[src/rtl/buf_exchange_hub_if.sv]
// Buffer-exchange bus between the cores and the shared hub.
// Cores drive the master side; the hub uses the slave side.
interface buf_exchange_hub_if #(
  parameter int unsigned NUM_CORES = 8
);
  localparam int unsigned DW = 32;
  localparam int unsigned AW = 3;
  localparam int unsigned EW = 8;

  logic [DW*NUM_CORES-1:0] core_buf_val_1;
  logic [DW*NUM_CORES-1:0] core_buf_val_2;
  logic [NUM_CORES-1:0]    core_buf_flag;
  logic [AW*NUM_CORES-1:0] core_addr_1;
  logic [AW*NUM_CORES-1:0] core_addr_2;
  logic [DW*NUM_CORES-1:0] core_select_1;
  logic [DW*NUM_CORES-1:0] core_select_2;
  logic                    all_buf_flags;
  logic [EW-1:0]           epoch;
  logic                    hub_timeout;

  modport master (
    output core_buf_val_1, core_buf_val_2, core_buf_flag, core_addr_1, core_addr_2,
    input  core_select_1, core_select_2, all_buf_flags, epoch, hub_timeout
  );

  modport slave (
    input  core_buf_val_1, core_buf_val_2, core_buf_flag, core_addr_1, core_addr_2,
    output core_select_1, core_select_2, all_buf_flags, epoch, hub_timeout
  );
endinterface

[src/rtl/buf_exchange_hub.sv]
// Shared buffer-exchange hub: per-core slot snapshot, combinational slot reads, flag barrier.
// Optional watchdog enabled by defining BUF_HUB_TIMEOUT_EN.
module buf_exchange_hub #(
  parameter int unsigned          NUM_CORES   = 8,
  parameter logic [NUM_CORES-1:0] CORE_MASK   = '1,
  parameter int unsigned          TIMEOUT_CYC = 1024
) (
  input logic               Clk,
  input logic               Reset,
  buf_exchange_hub_if.slave bus
);
  localparam int unsigned DW = 32;
  localparam int unsigned AW = 3;
  localparam int unsigned EW = 8;

  typedef enum logic {COLLECT, RELEASE} state_t;

  state_t               state;
  logic [NUM_CORES-1:0] posted;
  logic [NUM_CORES-1:0] seen_low;
  logic [DW-1:0]        slot_v1 [NUM_CORES];
  logic [DW-1:0]        slot_v2 [NUM_CORES];
  logic                 all_flags_q;
  logic [EW-1:0]        epoch_q;

  logic                 all_posted_c;
  logic                 all_low_c;
  logic [NUM_CORES-1:0] capture_c;
  logic [DW*NUM_CORES-1:0] sel1_c;
  logic [DW*NUM_CORES-1:0] sel2_c;

  assign all_posted_c = ((posted & CORE_MASK) == CORE_MASK);
  assign all_low_c    = ((seen_low & CORE_MASK) == CORE_MASK);
  assign capture_c    = CORE_MASK & bus.core_buf_flag & ~posted;

`ifdef BUF_HUB_TIMEOUT_EN
  localparam int unsigned WDW = $clog2(TIMEOUT_CYC + 1);
  logic [WDW-1:0] wd_q;
  logic           timeout_q;
  logic           wd_run_c;
  logic           wd_fire_c;

  assign wd_run_c  = (state == COLLECT) && ((posted & CORE_MASK) != '0);
  assign wd_fire_c = wd_run_c && (wd_q == WDW'(TIMEOUT_CYC - 1));
`endif

  // Barrier state machine, slot capture and registered status outputs
  always_ff @(posedge Clk) begin
    if (Reset) begin
      state       <= COLLECT;
      posted      <= '0;
      seen_low    <= '0;
      all_flags_q <= 1'b0;
      epoch_q     <= '0;
      for (int i = 0; i < NUM_CORES; i++) begin
        slot_v1[i] <= '0;
        slot_v2[i] <= '0;
      end
`ifdef BUF_HUB_TIMEOUT_EN
      wd_q      <= '0;
      timeout_q <= 1'b0;
`endif
    end else begin
      case (state)
        COLLECT: begin
          for (int i = 0; i < NUM_CORES; i++) begin
            if (capture_c[i]) begin
              slot_v1[i] <= bus.core_buf_val_1[DW*i +: DW];
              slot_v2[i] <= bus.core_buf_val_2[DW*i +: DW];
              posted[i]  <= 1'b1;
            end
          end
          if (all_posted_c) begin
            state       <= RELEASE;
            all_flags_q <= 1'b1;
          end
`ifdef BUF_HUB_TIMEOUT_EN
          if (wd_run_c) wd_q <= wd_q + WDW'(1);
          // Forced release: cores that never posted expose zero for this epoch
          if (wd_fire_c) begin
            timeout_q   <= 1'b1;
            state       <= RELEASE;
            all_flags_q <= 1'b1;
            for (int i = 0; i < NUM_CORES; i++) begin
              if (!posted[i] && !capture_c[i]) begin
                slot_v1[i] <= '0;
                slot_v2[i] <= '0;
              end
            end
          end
`endif
        end
        RELEASE: begin
          // Flags only need to have been low once, not simultaneously
          if (all_low_c) begin
            state       <= COLLECT;
            posted      <= '0;
            seen_low    <= '0;
            all_flags_q <= 1'b0;
            epoch_q     <= epoch_q + EW'(1);
`ifdef BUF_HUB_TIMEOUT_EN
            wd_q        <= '0;
`endif
          end else begin
            seen_low <= seen_low | ~bus.core_buf_flag;
          end
        end
        default: state <= COLLECT;
      endcase
    end
  end

  // Same-cycle slot reads; out-of-range or masked addresses return zero
  always_comb begin
    sel1_c = '0;
    sel2_c = '0;
    for (int i = 0; i < NUM_CORES; i++) begin
      for (int j = 0; j < NUM_CORES; j++) begin
        if (CORE_MASK[j] && (bus.core_addr_1[AW*i +: AW] == AW'(j)))
          sel1_c[DW*i +: DW] = slot_v1[j];
        if (CORE_MASK[j] && (bus.core_addr_2[AW*i +: AW] == AW'(j)))
          sel2_c[DW*i +: DW] = slot_v2[j];
      end
    end
  end

  assign bus.core_select_1 = sel1_c;
  assign bus.core_select_2 = sel2_c;
  assign bus.all_buf_flags = all_flags_q;
  assign bus.epoch         = epoch_q;

`ifdef BUF_HUB_TIMEOUT_EN
  assign bus.hub_timeout = timeout_q;
`else
  logic unused_timeout_cfg;
  assign unused_timeout_cfg = (TIMEOUT_CYC == 0);
  assign bus.hub_timeout    = 1'b0;
`endif
endmodule
[src/flat_wrapper.sv]
// flat-port wrapper written by rule: the top's interface ports become plain ports
module buf_exchange_hub_flat 
#(
  parameter int unsigned          NUM_CORES   = 8,
  parameter logic [NUM_CORES-1:0] CORE_MASK   = '1,
  parameter int unsigned          TIMEOUT_CYC = 1024
)
  (Clk, Reset, bus_core_buf_val_1, bus_core_buf_val_2, bus_core_buf_flag, bus_core_addr_1, bus_core_addr_2, bus_core_select_1, bus_core_select_2, bus_all_buf_flags, bus_epoch, bus_hub_timeout);
  buf_exchange_hub_if #(.NUM_CORES(NUM_CORES)) bus_i ();
  input logic Clk;
  input logic Reset;
  input wire logic [$bits(bus_i.core_buf_val_1)-1:0] bus_core_buf_val_1;
  input wire logic [$bits(bus_i.core_buf_val_2)-1:0] bus_core_buf_val_2;
  input wire logic [$bits(bus_i.core_buf_flag)-1:0] bus_core_buf_flag;
  input wire logic [$bits(bus_i.core_addr_1)-1:0] bus_core_addr_1;
  input wire logic [$bits(bus_i.core_addr_2)-1:0] bus_core_addr_2;
  output wire logic [$bits(bus_i.core_select_1)-1:0] bus_core_select_1;
  output wire logic [$bits(bus_i.core_select_2)-1:0] bus_core_select_2;
  output wire logic [$bits(bus_i.all_buf_flags)-1:0] bus_all_buf_flags;
  output wire logic [$bits(bus_i.epoch)-1:0] bus_epoch;
  output wire logic [$bits(bus_i.hub_timeout)-1:0] bus_hub_timeout;
  assign bus_i.core_buf_val_1 = bus_core_buf_val_1;
  assign bus_i.core_buf_val_2 = bus_core_buf_val_2;
  assign bus_i.core_buf_flag = bus_core_buf_flag;
  assign bus_i.core_addr_1 = bus_core_addr_1;
  assign bus_i.core_addr_2 = bus_core_addr_2;
  assign bus_core_select_1 = bus_i.core_select_1;
  assign bus_core_select_2 = bus_i.core_select_2;
  assign bus_all_buf_flags = bus_i.all_buf_flags;
  assign bus_epoch = bus_i.epoch;
  assign bus_hub_timeout = bus_i.hub_timeout;
  buf_exchange_hub #(.NUM_CORES(NUM_CORES), .CORE_MASK(CORE_MASK), .TIMEOUT_CYC(TIMEOUT_CYC)) u_core (.Clk(Clk), .Reset(Reset), .bus(bus_i));
endmodule
[config.mk]
export PLATFORM = ihp-sg13g2
export DESIGN_NAME = buf_exchange_hub_flat
export DESIGN_NICKNAME = d
export VERILOG_FILES = /design/src/rtl/buf_exchange_hub_if.sv /design/src/rtl/buf_exchange_hub.sv /design/src/flat_wrapper.sv
export SDC_FILE = /design/constraint.sdc
export NUM_CORES = 2
export LEC_CHECK = 0
export ABC_AREA = 1
export BUFFER_PORTS_ARGS = -buffer_cell sg13g2_buf_2
export CAP_MARGIN = 40
export CORE_MARGIN = 20
export CORE_UTILIZATION = 35
export DETAILED_ROUTE_END_ITERATION = 16
export MAX_ROUTING_LAYER = Metal4
export PLACE_DENSITY = 0.66
export SYNTH_ARGS = -nofsm -noshare
export SYNTH_HDL_FRONTEND = slang
export SYNTH_SLANG_ARGS = --single-unit
[constraint.sdc]
create_clock -name Clk -period 0.9 [get_ports Clk]
set_input_delay 0.18 -clock Clk [delete_from_list [all_inputs] [get_ports Clk]]
set_output_delay 0.18 -clock Clk [all_outputs]
set_load 0.03 [all_outputs]
==> results by group <==
Run status
  • Status: complete, but fails checks
  • Failing checks: design-rule violations, max-fanout violations, negative setup slack

GRT
  • Antenna violations before repair: 7
  • Gr usage total: 0.2891
  • Gr ovfl total: 0
  • Vias in the first global route: 71430
  • Largest net degree at the start of global routing: 17
  • First-pass GRT wire length: 708000 microns

Setup path
  • Req. time, crit path: 720 ps
  • CP top delay family: buffers and inverters
  • Setup CP Type: in -> out
  • CP arrival: 1690 ps
  • Crit Path Max Fanout: 8
  • Worst Path Buf+Inv: 8
  • CP peak stage delay: 430 ps
  • CP max-delay cell: nand4_1
  • Critical path endpoint category: primary output
  • R2R depth: 9
  • CP cell instances: buf_2 -> inv_8 -> nor3_2 -> buf_8 -> buf_4 -> buf_8 -> buf_2 -> a22oi_1 -> nand4_1 -> buf_4 -> buf_8
  • WP depth: 11
  • Most frequent cell on the critical path: buf_8
  • Startpoint types: input port

Layout
  • Nets: 11110
  • Fraction of layout cells with a size suffix above 1: 0.3816
  • Syn-to-layout area delta: 65.42%
  • Core Util, Final: 0.5849
  • Final non-filler cell total: 10560

STA
  • Worst-Margin Slew: 619.1 ps
  • Worst setup margin: -967.8 ps
  • Setup_tns: -422160 ps
  • Pins over their fanout limit: 1
  • RSZ-0062 raised after global routing: yes
  • Final number of setup-violating endpoints: 1045
  • Final hold violations: 0
  • Tmin final: 1868 ps
  • Max-slew headroom: 0.7531
  • Clk_skew: 57.19 ps
  • Tcrit/Tclk final: 2.075
  • Final Max Tran Viols: 0
  • Achievable frequency: 535.4 MHz

Place
  • IO buf count: 1090
  • Final GP Congestion: 0.9296
  • Placed cells: 9410
  • HPWL Detailed: 405200 microns

Power and ir drop
  • Power, Total: 89.64 mW
  • Static leakage: 8906 nW
  • Power per cell area: 583.7 nW/um^2
  • VDD IR-drop max: 26410 uV

Detailed routing
  • Metal3 WL: 220000 microns
  • Post-route DRC violation count: 114
  • Drt pass-1 iters: 17
  • Number of vias per cell: 7.641
  • WL Metal4: 100700 microns
  • Iter 0 DRT Violations: 15100
  • DR WL/cell: 50.90 microns
  • Vias: 80670
  • DRT Metal2 WL: 216600 microns
  • Antenna Violating Nets Remaining: 0
  • DRT Wirelength: 537400 microns

Logic synthesis
  • Most frequent cell after synthesis: a22oi_1
  • Yosys reg bits: 538
  • Synth Flop Type: dfrbpq_1
  • Yosys warning count: 1
  • Seq/Total Area, Yosys: 0.2841
  • Avg Inst Size Synth: 15.11 sq um
  • Largest area contributor in the netlist: dfrbpq_1
  • Mapped Area: 92840 sq um
  • Post-Syn Instances: 6145
  • Synth top cells by count: 2047 x a22oi_1, 539 x inv_1, 538 x dfrbpq_1, 514 x nand4_1, 513 x o21ai_1
  • Top-area cell type share of the netlist area: 0.2841
  • Synth top area cells: dfrbpq_1 28%, a22oi_1 24%, buf_8 9.4%, buf_16 7.5%, nand4_1 6.0%
  • Distinct cells, synth: 32

Floorplanning
  • Die ar.: 308100 sq um
  • Vert. Die Dim: 555.0 microns
  • Top-level I/O count: 1092
  • Initial core utilization: 0.3536
  • Std cell rows: 135
  • Die W: 555.0 microns
  • Core ar.: 262600 sq um
  • Tap Cells: 0

Clocking
  • Root Buffer: buf_16
  • Number of clock sinks: 538
  • Clk slew on worst S/H paths: 20 ps
  • H-tree depth: 4
  • Later-pin clock latency in the skew report: 430 ps
  • Inserted Clock Buffers: 85
  • CTS tree: built
  • Worst-case clock buffer depth: 3

Min path
  • Hold crit path type: in -> reg
  • Hold Crit Depth: 5

Job
  • Maxcap violations: 0
[cell families after synthesis]
family | share of synthesized area
other cells | 0.0001565
simple gates | 0.1356
compound gates | 0.2920
buf+inv | 0.2878
xor+xnor | 0.0003130
flops | 0.2841
[sequential cells by signal (all words and copies together) (netlist names)]
register                  count
u_core.slot_v2              256
u_core.state                  1
u_core.posted                 8
u_core.slot_v1              256
u_core.bus.epoch              8
u_core.bus.all_buf_flags      1
u_core.seen_low               8
[final timing paths]
| kind | from | end | slack [ps] |
|---|---|---|---|
| min | Reset | u_core.bus.epoch[4]$_SDFFE_PP0P_ | 170 |
| max reg2reg | u_core.state$_SDFF_PP0_ | u_core.slot_v2[1][125]$_SDFFCE_PP0P_ | -550 |
| max | bus_core_addr_2[9] | bus_core_select_2[96] | -970 |
| min reg2reg | u_core.bus.all_buf_flags$_SDFFE_PP0P_ | u_core.bus.all_buf_flags$_SDFFE_PP0P_ | 300 |
[metal layers]
layer / vias to the layer above / global-route usage / share of wire
Metal4: 0 / 0.05784 / 0.19
Metal2: 37780 / 0.4901 / 0.40
Metal1: 31540 / - / -
Metal5: - / - / 0
Metal3: 11360 / 0.3135 / 0.41
[worst register-to-register path, stage delays in order (launching register included)]
cell,delay [ps]
dfrbpq_2,230
inv_16,50
nand2_2,70
nor2_2,90
nand2_2,90
buf_16,110
buf_8,90
buf_16,130
buf_4,90
o21ai_1,280
[through the flow]
stage                     setup slack [ps]  hold slack, ps  cell area, sq um
after global placement              -785.2           283.0            123800
after global routing                 -1177           6.876            153600
after floorplan                     -156.9           273.8            102000
final                               -967.8           168.6            153600
after CTS                            -1048           2.237            150300
after detailed placement             -1024           287.9            123800
[repair_timing]
item                                    in CTS  in global routing
resized for setup                         1480                308
hold buffers                               515                  5
hold endpoints to repair                   523                  5
cloned                                       0                  0
setup buffers                              365                236
pin swaps                                 1103                291
endpoints found under the setup margin    1050               1056
[area by class of cell]
class                   count  area [sq um]
diodes                      6         32.66
inverters                 593          3923
clock buffers              97          4400
tie cells                 539          3912
flip-flops and latches    538         26930
fillers                 13150        109000
clock inverters             5         29.03
repair buffers           4957         74430
multi-input cells        3823         39910
[report_power, final]
| group | total, mW | internal, mW | switching, mW |
|---|---|---|---|
| Combinational | 29.4 | 14.3 | 15.2 |
| Sequential | 35.6 | 34.4 | 1.25 |
| Clock | 24.6 | 15.7 | 8.88 |
[placed cells by master (no fill, tap or decap), types with 5 or more instances in the layout]
cell,n
dlygate4sd3_1,520
nand2_2,176
buf_1,1205
nand3_1,8
nor3_2,120
nand2b_1,8
o21ai_1,513
buf_16,256
nor2_2,19
buf_8,1296
buf_4,605
a21oi_1,24
inv_4,8
a22oi_1,2047
nor2_1,5
nor3_1,9
inv_8,49
nand4_1,514
nand2_1,371
buf_2,1172
dfrbpq_2,319
inv_1,539
tiehi,538
dfrbpq_1,219
antennanp,6
Note: power is estimated with default switching activity, not from simulation.
